File: src/rtl/mem_arb_pkg.sv
// ============================================================================
//  Module      : mem_arb_pkg
//  Description : Shared types and default constants for the unified
//                instruction/data memory arbiter.
//                Contents: arbiter state enum, grant enum, default widths
//                and wait-state count.
//  Options     : none (MEMARB_RR_EN is consumed by mem_arbiter)
//  Revision    : 1.0  initial release
// ============================================================================
`default_nettype none

package mem_arb_pkg;

    localparam int c_DW   = 32;   // data width
    localparam int c_AW   = 32;   // byte-address width
    localparam int c_WAIT = 1;    // extra memory wait cycles per access
    localparam int c_CW   = 4;    // wait counter width, 2**c_CW > c_WAIT

    typedef enum logic [1:0] {
        IDLE   = 2'd0,
        ACCESS = 2'd1,
        RESP   = 2'd2
    } arb_state_t;

    typedef enum logic {
        GNT_I = 1'b0,
        GNT_D = 1'b1
    } arb_gnt_t;

endpackage

`default_nettype wire

File: src/rtl/memarb_waitcnt.sv
// ============================================================================
//  Module      : memarb_waitcnt
//  Description : Loadable down-counter with a zero flag, used to sequence the
//                memory wait states of one arbitrated access.
//  Ports       : clk        - system clock
//                reset      - asynchronous active-low reset
//                i_load     - load i_load_val (has priority over i_dec)
//                i_load_val - value to load
//                i_dec      - decrement by one (saturates at zero)
//                o_zero     - count is zero
//  Revision    : 1.0  initial release
// ============================================================================
`default_nettype none

module memarb_waitcnt #(
    parameter int CW = 4
) (
    input  logic          clk,
    input  logic          reset,
    input  logic          i_load,
    input  logic [CW-1:0] i_load_val,
    input  logic          i_dec,
    output logic          o_zero
);

    logic [CW-1:0] r_cnt;

    always_ff @(posedge clk or negedge reset) begin
        if (!reset) begin
            r_cnt <= '0;
        end else if (i_load) begin
            r_cnt <= i_load_val;
        end else if (i_dec && (r_cnt != '0)) begin
            r_cnt <= r_cnt - 1'b1;
        end
    end

    assign o_zero = (r_cnt == '0);

endmodule

`default_nettype wire

File: src/rtl/mem_arbiter.sv
// ============================================================================
//  Module      : mem_arbiter
//  Description : Shares one unified byte-addressed memory (combinational
//                read, synchronous write) between the MIPS fetch port (i_*)
//                and load/store port (d_*). Each access runs IDLE -> ACCESS
//                (WAIT+1 cycles) -> RESP; the granted port gets a one-cycle
//                ready pulse in RESP, with read data held in its rdata reg.
//  Ports       : clk, reset (async active-low)
//                i_req/i_adr -> i_ready/i_rdata           fetch port
//                d_req/d_we/d_adr/d_wdata -> d_ready/d_rdata  data port
//                m_adr/m_wd/m_we -> memory, m_rd <- memory
//  Options     : MEMARB_RR_EN  defined   : round-robin on simultaneous req
//                              undefined : data port has fixed priority
//  Revision    : 1.0  initial release
// ============================================================================
`default_nettype none

module mem_arbiter
    import mem_arb_pkg::*;
#(
    parameter int DW   = c_DW,
    parameter int AW   = c_AW,
    parameter int WAIT = c_WAIT,
    parameter int CW   = c_CW
) (
    input  logic          clk,
    input  logic          reset,
    // fetch port
    input  logic          i_req,
    input  logic [AW-1:0] i_adr,
    output logic          i_ready,
    output logic [DW-1:0] i_rdata,
    // data port
    input  logic          d_req,
    input  logic          d_we,
    input  logic [AW-1:0] d_adr,
    input  logic [DW-1:0] d_wdata,
    output logic          d_ready,
    output logic [DW-1:0] d_rdata,
    // memory port
    output logic [AW-1:0] m_adr,
    output logic [DW-1:0] m_wd,
    output logic          m_we,
    input  logic [DW-1:0] m_rd
);

    localparam logic [CW-1:0] c_WAIT_LD = CW'(WAIT);

    arb_state_t    r_state;
    arb_gnt_t      r_gnt;
    logic [AW-1:0] r_adr;
    logic [DW-1:0] r_wd;
    logic          r_we;
    logic          r_i_ready;
    logic          r_d_ready;
    logic [DW-1:0] r_i_rdata;
    logic [DW-1:0] r_d_rdata;

    logic          w_any_req;
    logic          w_gnt_d;
    logic          w_cnt_load;
    logic          w_cnt_dec;
    logic          w_cnt_zero;

    assign w_any_req = i_req | d_req;

`ifdef MEMARB_RR_EN
    // Last-granted pointer; resets to fetch so the first tie goes to data.
    arb_gnt_t r_last;

    always_ff @(posedge clk or negedge reset) begin
        if (!reset) begin
            r_last <= GNT_I;
        end else if ((r_state == IDLE) && w_any_req) begin
            r_last <= w_gnt_d ? GNT_D : GNT_I;
        end
    end

    assign w_gnt_d = d_req & (~i_req | (r_last == GNT_I));
`else
    assign w_gnt_d = d_req;
`endif

    assign w_cnt_load = (r_state == IDLE) && w_any_req;
    assign w_cnt_dec  = (r_state == ACCESS) && !w_cnt_zero;

    memarb_waitcnt #(
        .CW (CW)
    ) u_waitcnt (
        .clk        (clk),
        .reset      (reset),
        .i_load     (w_cnt_load),
        .i_load_val (c_WAIT_LD),
        .i_dec      (w_cnt_dec),
        .o_zero     (w_cnt_zero)
    );

    always_ff @(posedge clk or negedge reset) begin
        if (!reset) begin
            r_state   <= IDLE;
            r_gnt     <= GNT_I;
            r_adr     <= '0;
            r_wd      <= '0;
            r_we      <= 1'b0;
            r_i_ready <= 1'b0;
            r_d_ready <= 1'b0;
            r_i_rdata <= '0;
            r_d_rdata <= '0;
        end else begin
            r_i_ready <= 1'b0;
            r_d_ready <= 1'b0;
            case (r_state)
                IDLE: begin
                    if (w_any_req) begin
                        r_gnt   <= w_gnt_d ? GNT_D : GNT_I;
                        r_adr   <= w_gnt_d ? d_adr : i_adr;
                        r_wd    <= w_gnt_d ? d_wdata : '0;
                        r_we    <= w_gnt_d & d_we;
                        r_state <= ACCESS;
                    end
                end
                ACCESS: begin
                    // Last wait cycle: the memory sees m_we / returns m_rd.
                    // Ready is raised here so it is visible during RESP.
                    if (w_cnt_zero) begin
                        if (!r_we) begin
                            if (r_gnt == GNT_D) begin
                                r_d_rdata <= m_rd;
                            end else begin
                                r_i_rdata <= m_rd;
                            end
                        end
                        if (r_gnt == GNT_D) begin
                            r_d_ready <= 1'b1;
                        end else begin
                            r_i_ready <= 1'b1;
                        end
                        r_state <= RESP;
                    end
                end
                RESP: begin
                    r_state <= IDLE;
                end
                default: begin
                    r_state <= IDLE;
                end
            endcase
        end
    end

    // Decoded from state so it falls the instant reset is asserted.
    assign m_we    = (r_state == ACCESS) && w_cnt_zero && r_we;
    assign m_adr   = r_adr;
    assign m_wd    = r_wd;
    assign i_ready = r_i_ready;
    assign d_ready = r_d_ready;
    assign i_rdata = r_i_rdata;
    assign d_rdata = r_d_rdata;

endmodule

`default_nettype wire

File: config.mk
export PLATFORM = asap7
export DESIGN_NAME = mem_arbiter
export DESIGN_NICKNAME = d
export VERILOG_FILES = /design/src/rtl/mem_arb_pkg.sv /design/src/rtl/memarb_waitcnt.sv /design/src/rtl/mem_arbiter.sv
export SDC_FILE = /design/constraint.sdc
export NUM_CORES = 1
export LEC_CHECK = 0
export BUFFER_PORTS_ARGS = -buffer_cell BUFx2_ASAP7_75t_R
export CORE_MARGIN = 2.5
export CORE_UTILIZATION = 45
export CORNER = WC
export DETAILED_ROUTE_END_ITERATION = 8
export GPL_TIMING_DRIVEN = 0
export PLACE_DENSITY = 0.75
export SYNTH_ARGS = -nofsm -noshare
export SYNTH_HDL_FRONTEND = slang
export SYNTH_SLANG_ARGS = --single-unit
File: constraint.sdc
# times in ps, capacitances in fF
create_clock -name clk -period 950 [get_ports clk]
set_clock_uncertainty 5 [all_clocks]
set_input_delay 190 -clock clk [delete_from_list [all_inputs] [get_ports clk]]
set_output_delay 190 -clock clk [all_outputs]
set_load 1 [all_outputs]
=== Yosys cells after proc, flatten, opt, wreduce, memory -nomap -nowiden ===
Cells that the tools add are included.

* Output and inout port bits: 131
* Register bits: 138
* Bits of input ports: 133
* Logic and storage cells: 46

* Add/sub/neg operators: 1
* Reductions and logical operators: 14
* Equal/unequal tests: 3
* Bitwise operators: 4
* Multiplexer cells: 14

{| class="wikitable"
|+ Operators by type and width
! kind !! number
|-
| $mux W32 || 2
|-
| $mux W4 || 2
|-
| $reduce_and A4 Y1 || 2
|-
| $mux W1 || 7
|-
| $logic_and A1 B1 Y1 || 5
|-
| $logic_not A4 Y1 || 1
|-
| $mux W2 || 2
|-
| $ne A2 B2 Y1 const B || 2
|-
| $pmux W2 S2 || 1
|-
| $reduce_and A2 Y1 || 2
|-
| $reduce_bool A4 Y1 || 1
|-
| $sub A4 B1 Y4 const B || 1
|-
| $eq A2 B1 Y1 const B || 1
|-
| $logic_not A2 Y1 || 1
|-
| $not A1 Y1 || 2
|-
| $reduce_bool A2 Y1 || 1
|-
| $and A1 B1 Y1 || 1
|-
| $logic_not A1 Y1 || 1
|-
| $or A1 B1 Y1 || 1
|}

=== Depth between registers and ports, before layout ===
Gate-level depths: netlist of run 1.

* Depth after elaboration: 6
* Gate-level depth with buffers: 7
* Mapped depth without buffers: 4

=== Modules after synthesis ===
A second synthesis of run 1 with hierarchy kept.

* Cell total of the unflattened synthesis: 690
* Area, all modules: 99.363 µm²

{| class="wikitable"
|+ Modules (own cells, without submodules)
! module !! cells each !! area an instance (µm²) !! instances !! seq. area each (µm²)
|-
| mem_arbiter || 664 || 95.616 || 1 || 50.797
|-
| memarb_waitcnt || 26 || 3.747 || 1 || 1.516
|}

=== Worst setup path after synthesis of run 1 ===
OpenSTA, ideal clock, no wires.

* Path kind: input port to flip-flop
* Start point: input d_req
* End point: register r_wd[18], in the netlist m_wd[18]
* Setup time: 33.3 ps
* Cell stages on the path: 5
* Path slack: 501.4 ps
* Arrival time: 410.4 ps
* Required time: 911.7 ps
* Buffers on the path: 4
* Path through: BUFx2 > BUFx2 > BUFx2 > AO32x1 > BUFx2

* Longest elaborated chain between the ends: 2
* Elaborated cells between the ends (all ways): 3
* Classes of those cells: mux (1); bitwise (1); reduce/logical (1)

{| class="wikitable"
|+ RTL lines
! element !! line !! text
|-
| start, declared || mem_arbiter.sv:34 || <nowiki>input logic d_req,</nowiki>
|-
| $or A1 B1 Y1 || mem_arbiter.sv:65 || <nowiki>assign w_any_req = i_req | d_req;</nowiki>
|-
| $reduce_and A2 Y1 (no line) || -- ||
|-
| end signal, assigned || mem_arbiter.sv:117 || <nowiki>r_wd <= w_gnt_d ? d_wdata : '0;</nowiki>
|-
| end, declared || mem_arbiter.sv:52 || <nowiki>logic [DW-1:0] r_wd;</nowiki>
|}

Several ways; a longest one is shown, not always the timed one.
A chain may end at the register's enable or synchronous reset.

=== Worst setup path after layout of run 1 ===
* Start point: register u_waitcnt.r_cnt[0]
* End point: output m_we

* Longest elaborated chain between the ends: 3

{| class="wikitable"
|+ RTL lines
! element !! line !! text
|-
| start, declared || memarb_waitcnt.sv:26 || <nowiki>logic [CW-1:0] r_cnt;</nowiki>
|-
| start signal, assigned || memarb_waitcnt.sv:32 || <nowiki>r_cnt <= i_load_val;</nowiki>
|-
| start signal, assigned || memarb_waitcnt.sv:34 || <nowiki>r_cnt <= r_cnt - 1'b1;</nowiki>
|-
| $logic_not A4 Y1 || memarb_waitcnt.sv:38 || <nowiki>assign o_zero = (r_cnt == '0);</nowiki>
|-
| $logic_and A1 B1 Y1 (2 in series) || mem_arbiter.sv:152 || <nowiki>assign m_we = (r_state == ACCESS) && w_cnt_zero && r_we;</nowiki>
|-
| end, declared || mem_arbiter.sv:43 || <nowiki>output logic m_we,</nowiki>
|}

No other way between the ends.

==> key figures, run 1 <==
Run status
  • Status: completed

Floorplan
  • Initial core utilization: 45.8%
  • Num rows: 53
  • Die ar.: 381 µm²
  • I/O pin total: 264
  • DIE HEIGHT: 19.5 µm
  • Die Span X: 19.5 µm
  • Core region area: 207 µm²

GRT
  • Total Routing Usage GR: 8.23%
  • GR peak layer: M2
  • GR Overflow Total: 0
  • GR Util M3: 14.3%
  • M4 GRT Util: 6.94%
  • M2 Use GR: 15.2%
  • First-pass GRT wire length: between 3000 and 4000 µm
  • Largest net degree at the start of global routing: 50
  • Vias in the first global route: ~7000

CTS
  • CTS tree: built
  • PostCTS Resize Cnt: 0
  • H-tree levels: 4
  • Clock buffer count from CTS: 17
  • Latest clock arrival within the worst-skew pair: roughly 120 ps
  • CTS clock-pin slew for the worst setup and hold paths: 24 ps
  • Max Root-Sink Buffers: 2
  • CTS sink count: 138
  • # Post-CTS Setup Buffers: 0
  • CTS Root Cell: BUFx4
  • Hold Buf Count CTS: 0

Setup path
  • Worst Path Arrival: 413 ps
  • Slowest stage cell, crit path: DFFASRHQNx1
  • Delay-heaviest family, CP: simple AND/OR/NAND/NOR gates
  • CP dominant cell by count: AND3x1
  • Worst setup EP type: primary output
  • R2r setup slk: 542 ps
  • CP Launch Type: flip-flop
  • Worst path depth: 4
  • Kind of critical path: reg -> out
  • Cells along the critical path: AND2x2 -> AND3x1 -> AND3x1 -> BUFx2
  • CP max stage delay: 111 ps
  • Max FO, Critical Path: 5
  • Critical Path RT: 755 ps
  • Reg2Reg Capture Point: d_rdata[19]
  • Crit path buffers/inverters: 1
  • FF-to-FF path depth: 5
  • Reg2reg start: u_waitcnt.r_cnt[2]

Logic synthesis
  • Sequential area share after synthesis: 55.2%
  • Syn Area/Cell: 0.142 µm²
  • Synth Warn #: 1
  • Synthesized instance count: approximately 670
  • Synth Cell Area: 94.8 µm²
  • Netlist cell types: 23
  • Yosys reg bits: 138

Routing
  • Initial DRC count: 234
  • DRC: 0
  • Vias: 7395
  • Pre-Repair DR Iteration Count: 4
  • WL final: 2620 µm
  • Vias per std cell: 6.12
  • Final ANT Viol Nets: 0
  • DR WL/cell: 2.17 µm

Place
  • DP Wirelength: approximately 2100 µm
  • Final Wtd Congestion: 0.560
  • IO Port Bufs: 262
  • Placed instance area: 124 µm²

Timing
  • Fmax: 1640 MHz
  • Final min period: 608 ps
  • Final Max Slew Viols: 0
  • Setup TNS: 0 ps
  • Slew Limit Headroom: 50.5%
  • RSZ-0062 raised after global routing: false
  • Hold_ws: 60.4 ps
  • Setup violations, final: 0
  • Crit share post-route: ~64%
  • Endpoints failing hold: 0
  • Worst-Margin Slew: 158 ps

Cells and area
  • Multi-input gate area in the final layout: 28.6 µm²
  • # diodes: 0
  • Most common cell after layout, fill and taps aside: BUFx2
  • Post-route cell area: 130 µm²
  • Area grow syn2layout: 37.3%
  • Number of fill cells: 1192
  • Nets: 1222
  • Register area: 52.3 µm²
  • Most frequent cells in the layout: BUFx2, INVx1, DFFASRHQNx1, TIEHIx1, NAND2x1
  • Fraction of layout instances using a drive strength above 1: 40.4%
  • Post-layout util: a little over three fifths

Worst hold path
  • Hold WC Path Type: in -> async

Pwr
  • Static Leak: roughly 1.2 µW
  • Worst vdd ir: 1.64 mV
  • Power Density: 5520 nW/µm²

Run
  • Max cap viols: 0
==> worst reg2reg max path: stages (launching register included) <==
cell and delay, ps:
DFFASRHQNx1 118, AND2x2 55, AND5x2 59, NAND2x1 45, BUFx3 53, AO21x1 39
==> layout make-up <==
class                           instances  share of cell area (%)
Inverter                              169                    5.68
Sequential cell                       138                    40.2
Multi-Input combinational cell        285                    22.0
Buffer                                 76                    4.93
Tie cell                              138                    4.64
Tap cell                              106                    2.37
Timing Repair Buffer                  264                    15.4
Clock buffer                           20                    3.06
Clock inverter                         12                    1.73
==> how the worst max path moves through the flow <==
stage | from | endpoint | slack [ps]
3_5_place_dp | d_req | m_wd[17] | 464
4_1_cts | u_waitcnt.r_cnt[0] | m_we | 337
2_1_floorplan | d_req | m_wd[18] | 501
5_1_grt | u_waitcnt.r_cnt[0] | m_we | 323
3_3_place_gp | reset | m_wd[11] | 318
6_report | u_waitcnt.r_cnt[0] | m_we | 342
==> cells by family (layout without fill, tap and decap cells) <==
family / Yosys count / after routing / share of synthesized area [%]
other: 1 / 138 / 0.0461
buffers and inverters: 245 / 541 / 14.6
AO/OA/AOI/OAI: 169 / 169 / 19.2
AND/OR/NAND/NOR: 116 / 116 / 11.0
flip-flops: 138 / 138 / 55.2
==> synth_stat cells <==
cell type | instances | area [µm²]
AND4x1 | 1 | 0.102
AOI21x1 | 33 | 3.85
NOR2x1 | 1 | 0.0875
AND2x2 | 5 | 0.437
INVx1 | 169 | 7.39
OA211x2 | 33 | 3.85
BUFx12f | 3 | 0.787
OR3x1 | 1 | 0.0875
TIEHIx1 | 1 | 0.0437
OR5x1 | 1 | 0.117
BUFx3 | 8 | 0.700
BUFx6f | 2 | 0.292
AO32x1 | 34 | 3.97
AO21x1 | 34 | 2.97
DFFASRHQNx1 | 138 | 52.3
OA21x2 | 33 | 3.37
BUFx2 | 62 | 4.52
OAI21x1 | 2 | 0.233
AND3x1 | 36 | 3.15
OR2x2 | 1 | 0.0875
NAND2x1 | 69 | 6.04
BUFx4f | 1 | 0.117
AND5x2 | 1 | 0.292
==> routing by layer <==
layer	vias to the layer above	part of all wire, %	wire length (µm)
M3	582	41	1080
M1	2789	-	-
M5	2	9.1	239
M4	161	19	488
M7	-	0	0
M6	0	0	0
M2	3861	31	808
==> stage by stage <==
| step | total power (µW) | setup WS (ps) | cells |
|---|---|---|---|
| floorplan | 478 | 501 | 806 |
| global placement | 587 | 318 | 1174 |
| detailed placement | 591 | 464 | 1176 |
| CTS | 726 | 337 | 1208 |
| global route | 750 | 323 | 1208 |
| finish | 718 | 342 | 1208 |
==> sequential cells by signal, summed over array words and instances (netlist names), 2 cells and up <==
register	flops
d_rdata	32
i_rdata	32
m_adr	32
m_wd	32
u_waitcnt.r_cnt	4
r_state	2
==> report_power, final <==
part	switching [µW]	total, µW	internal, µW
clock network	59.3	134	74.4
registers	33.8	259	225
logic	153	325	171
(Power assumes the default switching activity.)
==> run 2, diff against run 1 <==
Settings changed: PLACE_DENSITY 0.75 to 0.77.
Clock period 950 ps to 510 ps, I/O delays scaled along.
==> run 2 against run 1 <==
  * Worst hold slack got worse by 51 ps
  * Non-clock buffer count rose by 6
  * Sequential cell count did not move
  * Via count rose by 0.89%
  * Clock power rose by 75%
  * Critical path depth did not move
  * Final area fell by 0.84%
  * Global-route usage fell by 0.078 points
  * Critical path type unchanged
  * Largest cell class unchanged
==> key figures, run 2 (synthesis gave the netlist of run 1 again) <==
Pwr
  • Sw Share: between 30% and 40%
  • Worst vdd ir: 2.88 mV
  • Static Leak: 1.22 µW
  • Pint: between 800 and 900 µW
  • Power Density: 10300 nW/µm²
  • Combinational Power Share: 46.0%
  • Clock share of power: ~18%
  • Switching power: about 460 µW
  • Seq pwr share: between 30 and 40%

Cells and area
  • Area grow syn2layout: 36.1%
  • Fraction of layout instances using a drive strength above 1: 40.8%
  • # diodes: 0
  • Most common cell after layout, fill and taps aside: BUFx2
  • Most frequent cells in the layout: BUFx2, INVx1, DFFASRHQNx1, TIEHIx1, NAND2x1
  • Nets: between 1000 and 1500

Routing
  • Initial DRC count: 170
  • WL final: 2630 µm
  • DRC: 0
  • Final ANT Viol Nets: 0
  • DR WL/cell: 2.16 µm
  • Pre-Repair DR Iteration Count: 4
  • Vias: 7461
  • Vias per std cell: between 6 and 7

GRT
  • First-pass GRT wire length: 3900 µm
  • GR Overflow Total: 0
  • GR peak layer: M2
  • Vias in the first global route: a little under 7000
  • GR Util M3: a little over an eighth
  • M4 GRT Util: 7.05%
  • Total Routing Usage GR: between 8 and 9%
  • Largest net degree at the start of global routing: 55
  • M2 Use GR: 15.7%

Place
  • IO Port Bufs: 262
  • Final Wtd Congestion: 0.550
  • DP Wirelength: 2130 µm
  • Setup WS pre-CTS: 105 ps

Setup path
  • Critical Path RT: 403 ps
  • Cells along the critical path: INVx1 -> AND3x2 -> AND3x1 -> BUFx2
  • Worst Path Arrival: 381 ps
  • R2r setup slk: 100 ps
  • Worst setup EP type: primary output
  • Kind of critical path: reg -> out
  • Max FO, Critical Path: 5
  • CP startpoint: r_state[0]
  • CP max stage delay: 96 ps
  • Slowest stage cell, crit path: DFFASRHQNx1
  • Reg2reg start: r_state[0]
  • CP Launch Type: flip-flop

CTS
  • Latest clock arrival within the worst-skew pair: ~120 ps
  • CTS tree: built
  • H-tree levels: 4
  • Clock buffer count from CTS: 17
  • CTS sink count: 138
  • CTS clock-pin slew for the worst setup and hold paths: 23 ps
  • Max Root-Sink Buffers: 2
  • CTS Root Cell: BUFx4

Timing
  • Final Max Slew Viols: 0
  • Endpoints failing hold: 0
  • RSZ-0062 raised after global routing: false
  • Worst-Margin Slew: between 100 and 150 ps
  • Crit share post-route: 95.7%
  • Slew Limit Headroom: 55.6%
  • Fmax: 2050 MHz
  • Hold_ws: 9.22 ps
  • Final min period: between 400 and 500 ps
  • Setup violations, final: 0
  • Setup TNS: 0 ps
  • Worst Slack Setup Final: ~22 ps

Floorplan
  • DIE HEIGHT: about 20 µm
  • Die ar.: 381 µm²
  • Die Span X: between 15 and 20 µm
  • I/O pin total: approximately 260
  • Initial core utilization: 45.8%
  • Core region area: 207 µm²
  • Num rows: 53

Run status
  • Status: completed

Run
  • Max cap viols: 0

Worst hold path
  • Hold WC Path Type: in -> async
==> run 2: final timing paths <==
check,end,depth (start not counted)
max in group asynchronous,m_wd[30],3
hold reg to reg,m_adr[19],1
setup / recovery,m_we,4
setup reg to reg,m_adr[25],6
min in group clk,i_rdata[10],2
hold / removal,i_rdata[8],2
==> run 2: final cells by class <==
| type | instances | area (µm²) |
|---|---|---|
| Clock inverter | 13 | 1.15 |
| Sequential cell | 138 | 52.3 |
| Tap cell | 106 | 3.09 |
| Inverter | 169 | 7.39 |
| Fill cell | 1150 | 78.0 |
| Tie cell | 138 | 6.04 |
| Buffer | 76 | 6.42 |
| Timing Repair Buffer | 270 | 20.4 |
| Multi-Input combinational cell | 285 | 28.6 |
| Clock buffer | 19 | 3.65 |
==> run 2: critical path: cells and delay by family (launching register included) <==
family / cells / cell delay (ps)
DFF: 1 / 96
buffers and inverters: 2 / 62
and+or+nand+nor: 2 / 100
==> run 2: per-stage QoR <==
stage / total power [µW] / util, % / instances / cell area (µm²)
floorplan: 889 / - / 806 / 101
detailed placement: 1100 / 59.8 / 1176 / 124
CTS: 1340 / 62.2 / 1212 / 129
global route: 1380 / 62.3 / 1214 / 129
finish: 1320 / 62.3 / 1214 / 129
global placement: 1090 / 59.4 / 1174 / 123
==> run 2: routing by layer <==
| metal | up-vias | wire [µm] | share of wire (%) |
|---|---|---|---|
| M7 | - | 0 | 0 |
| M6 | 0 | 0 | 0 |
| M5 | 0 | 247 | 9.4 |
| M4 | 164 | 494 | 19 |
| M3 | 573 | 1040 | 40 |
| M2 | 3923 | 840 | 32 |
| M1 | 2801 | - | - |
==> run 2: timing repair <==
action | 4_1_cts | 5_1_grt
hold endpoints to repair | 52 | 2
gates resized for setup | 0 | 1
hold buffers | 1 | 2
setup buffers | 3 | 0
endpoints found under the setup margin | 1 | 1
==> run 2: power groups by stage <==
stage / registers, µW / clock network, µW / logic [µW]
5_1_grt: 488 / 245 / 648
4_1_cts: 482 / 236 / 618
2_1_floorplan: 479 / 0 / 409
6_report: 481 / 234 / 609
3_5_place_dp: 488 / 0 / 613
3_3_place_gp: 487 / 0 / 605
==> run 3, diff against run 2 <==
Settings changed: CORE_UTILIZATION 45 to 35, PLACE_DENSITY 0.77 to 0.63.
==> run 3 against run 2 <==
  * Wire length rose by 5.0%
  * Combinational power barely moved
  * Register-to-register slack got worse by 10 ps
  * Sequential power barely moved
  * Setup slack got worse by 2.4 ps
  * Final cell count rose by 2.1%
  * Total power rose by 1.2%
  * Utilization fell by 13 points
  * Sequential share of layout area fell by 0.68 points
==> key figures, run 3 (synthesis gave the netlist of run 1 again) <==
Run status
  • Status: completed

Cells and area
  • Nets: 1239
  • # diodes: 0
  • Fraction of layout instances using a drive strength above 1: 41.5%
  • Most common cell after layout, fill and taps aside: BUFx2
  • Most frequent cells in the layout: BUFx2, INVx1, DFFASRHQNx1, TIEHIx1, NAND2x1
  • Area grow syn2layout: 38.4%
  • Number of fill cells: roughly 1500
  • Post-route cell area: 131 µm²
  • Non-filler cells, final: 1239

Timing
  • Worst Slack Setup Final: 19.7 ps
  • Final min period: 490 ps
  • Slew Limit Headroom: about 46%
  • Fmax: 2040 MHz
  • RSZ-0062 raised after global routing: false
  • Setup violations, final: 0
  • Final Max Slew Viols: 0
  • Worst-Margin Slew: 174 ps
  • Endpoints failing hold: 0
  • Crit share post-route: 96.1%

CTS
  • Clock buffer count from CTS: 17
  • CTS tree: built
  • Max Root-Sink Buffers: 2
  • H-tree levels: 4
  • CTS Root Cell: BUFx4
  • CTS clock-pin slew for the worst setup and hold paths: 24 ps
  • Latest clock arrival within the worst-skew pair: 123 ps
  • CTS sink count: ~140

Run
  • Max cap viols: 0

Pwr
  • Switching power: around 460 µW
  • Seq pwr share: between 30% and 40%
  • Static Leak: around 1.2 µW
  • Power Density: 10200 nW/µm²
  • Worst vdd ir: 3.90 mV
  • Pint: 874 µW
  • Sw Share: approximately 35%
  • Clock share of power: 18.4%
  • Combinational Power Share: 45.7%

Floorplan
  • Die Span X: 21.5 µm
  • Die ar.: 460 µm²
  • Num rows: 60
  • Core region area: 266 µm²
  • I/O pin total: ~260
  • DIE HEIGHT: 21.5 µm
  • Initial core utilization: 35.6%

Worst hold path
  • Hold WC Path Type: in -> reg
  • Hold_sp: m_rd[18]

Setup path
  • Worst setup EP type: primary output
  • CP Launch Type: flip-flop
  • CP max stage delay: 106 ps
  • Critical Path RT: between 400 and 500 ps
  • Kind of critical path: reg -> out
  • Worst Path Arrival: 383 ps
  • Reg2reg start: r_state[0]
  • Max FO, Critical Path: 5
  • Cells along the critical path: INVx2 -> AND3x2 -> AND3x1 -> BUFx2
  • CP startpoint: r_state[0]
  • Slowest stage cell, crit path: DFFASRHQNx1

GRT
  • Vias in the first global route: 6889
  • Total Routing Usage GR: 7.07%
  • First-pass GRT wire length: 4050 µm
  • GR Overflow Total: 0
  • Largest net degree at the start of global routing: 43

Place
  • DP Wirelength: ~2200 µm
  • Final Wtd Congestion: 0.552
  • Placed insts: 1191
  • IO Port Bufs: 262
  • Setup WS pre-CTS: 102 ps
  • Placed instance area: 125 µm²

Routing
  • WL final: about 2800 µm
  • Final ANT Viol Nets: 0
  • Initial DRC count: 213
  • DRC: 0
  • Vias: ~7500
  • Pre-Repair DR Iteration Count: 4
  • DR WL/cell: 2.23 µm
  • Vias per std cell: 6.03
-- run 3: layout make-up --
type | count | area (µm²) | area share [%]
Clock inverter | 13 | 1.74 | 1.32
Buffer | 76 | 6.42 | 4.89
Multi-Input combinational cell | 285 | 28.6 | 21.8
Clock buffer | 19 | 3.78 | 2.88
Inverter | 169 | 7.41 | 5.64
Tie cell | 138 | 6.04 | 4.60
Sequential cell | 138 | 52.3 | 39.9
Tap cell | 120 | 3.50 | 2.67
Timing Repair Buffer | 281 | 21.4 | 16.3
-- run 3: worst paths after layout --
kind | end | slack, ps | cells past startpoint
max | m_we | 20 | 4
min | i_rdata[18] | 6 | 2
max reg2reg | m_adr[28] | 89 | 6
min reg2reg | m_adr[19] | 78 | 1
max in group asynchronous | m_wd[17] | 384 | 4
min in group asynchronous | d_rdata[5] | 14 | 3
-- run 3: worst max-delay path: cells and delay by family (launching register included) --
family	cells	cell delay (ps)
flip-flops	1	106
buffers and inverters	2	56
AND/OR/NAND/NOR	2	98
-- run 3: stage by stage --
stage	TNS [ps]	power, µW	utilization (%)	hold slack, ps
after floorplan	0	889	-	68.8
after global placement	-4730	1100	46.4	78.3
after detailed placement	0	1110	46.8	79.1
after CTS	0	1360	49.0	3.85
after global routing	0	1400	49.4	0.0662
final	0	1340	49.4	6.33
-- run 3: per-layer routing --
metal / wire [µm] / track usage [%]
M7: 0 / 0
M6: 0 / 0
M5: 216 / 3.50
M4: 531 / 6.70
M3: 1100 / 11.8
M2: 909 / 13.5
-- run 3: power groups by stage --
| stage | Sequential [µW] | Combinational, µW | Clock, µW |
|---|---|---|---|
| 3_3_place_gp | 487 | 613 | 0 |
| 6_report | 481 | 612 | 247 |
| 4_1_cts | 482 | 623 | 251 |
| 3_5_place_dp | 487 | 618 | 0 |
| 2_1_floorplan | 479 | 409 | 0 |
| 5_1_grt | 488 | 656 | 259 |
-- run 3: timing repair --
| item | CTS | global route |
|---|---|---|
| pin swaps | 0 | 0 |
| setup buffers | 2 | 1 |
| setup endpoints to repair | 1 | 1 |
| hold endpoints to repair | 26 | 11 |
| hold buffers | 2 | 11 |
| resized for setup | 1 | 1 |
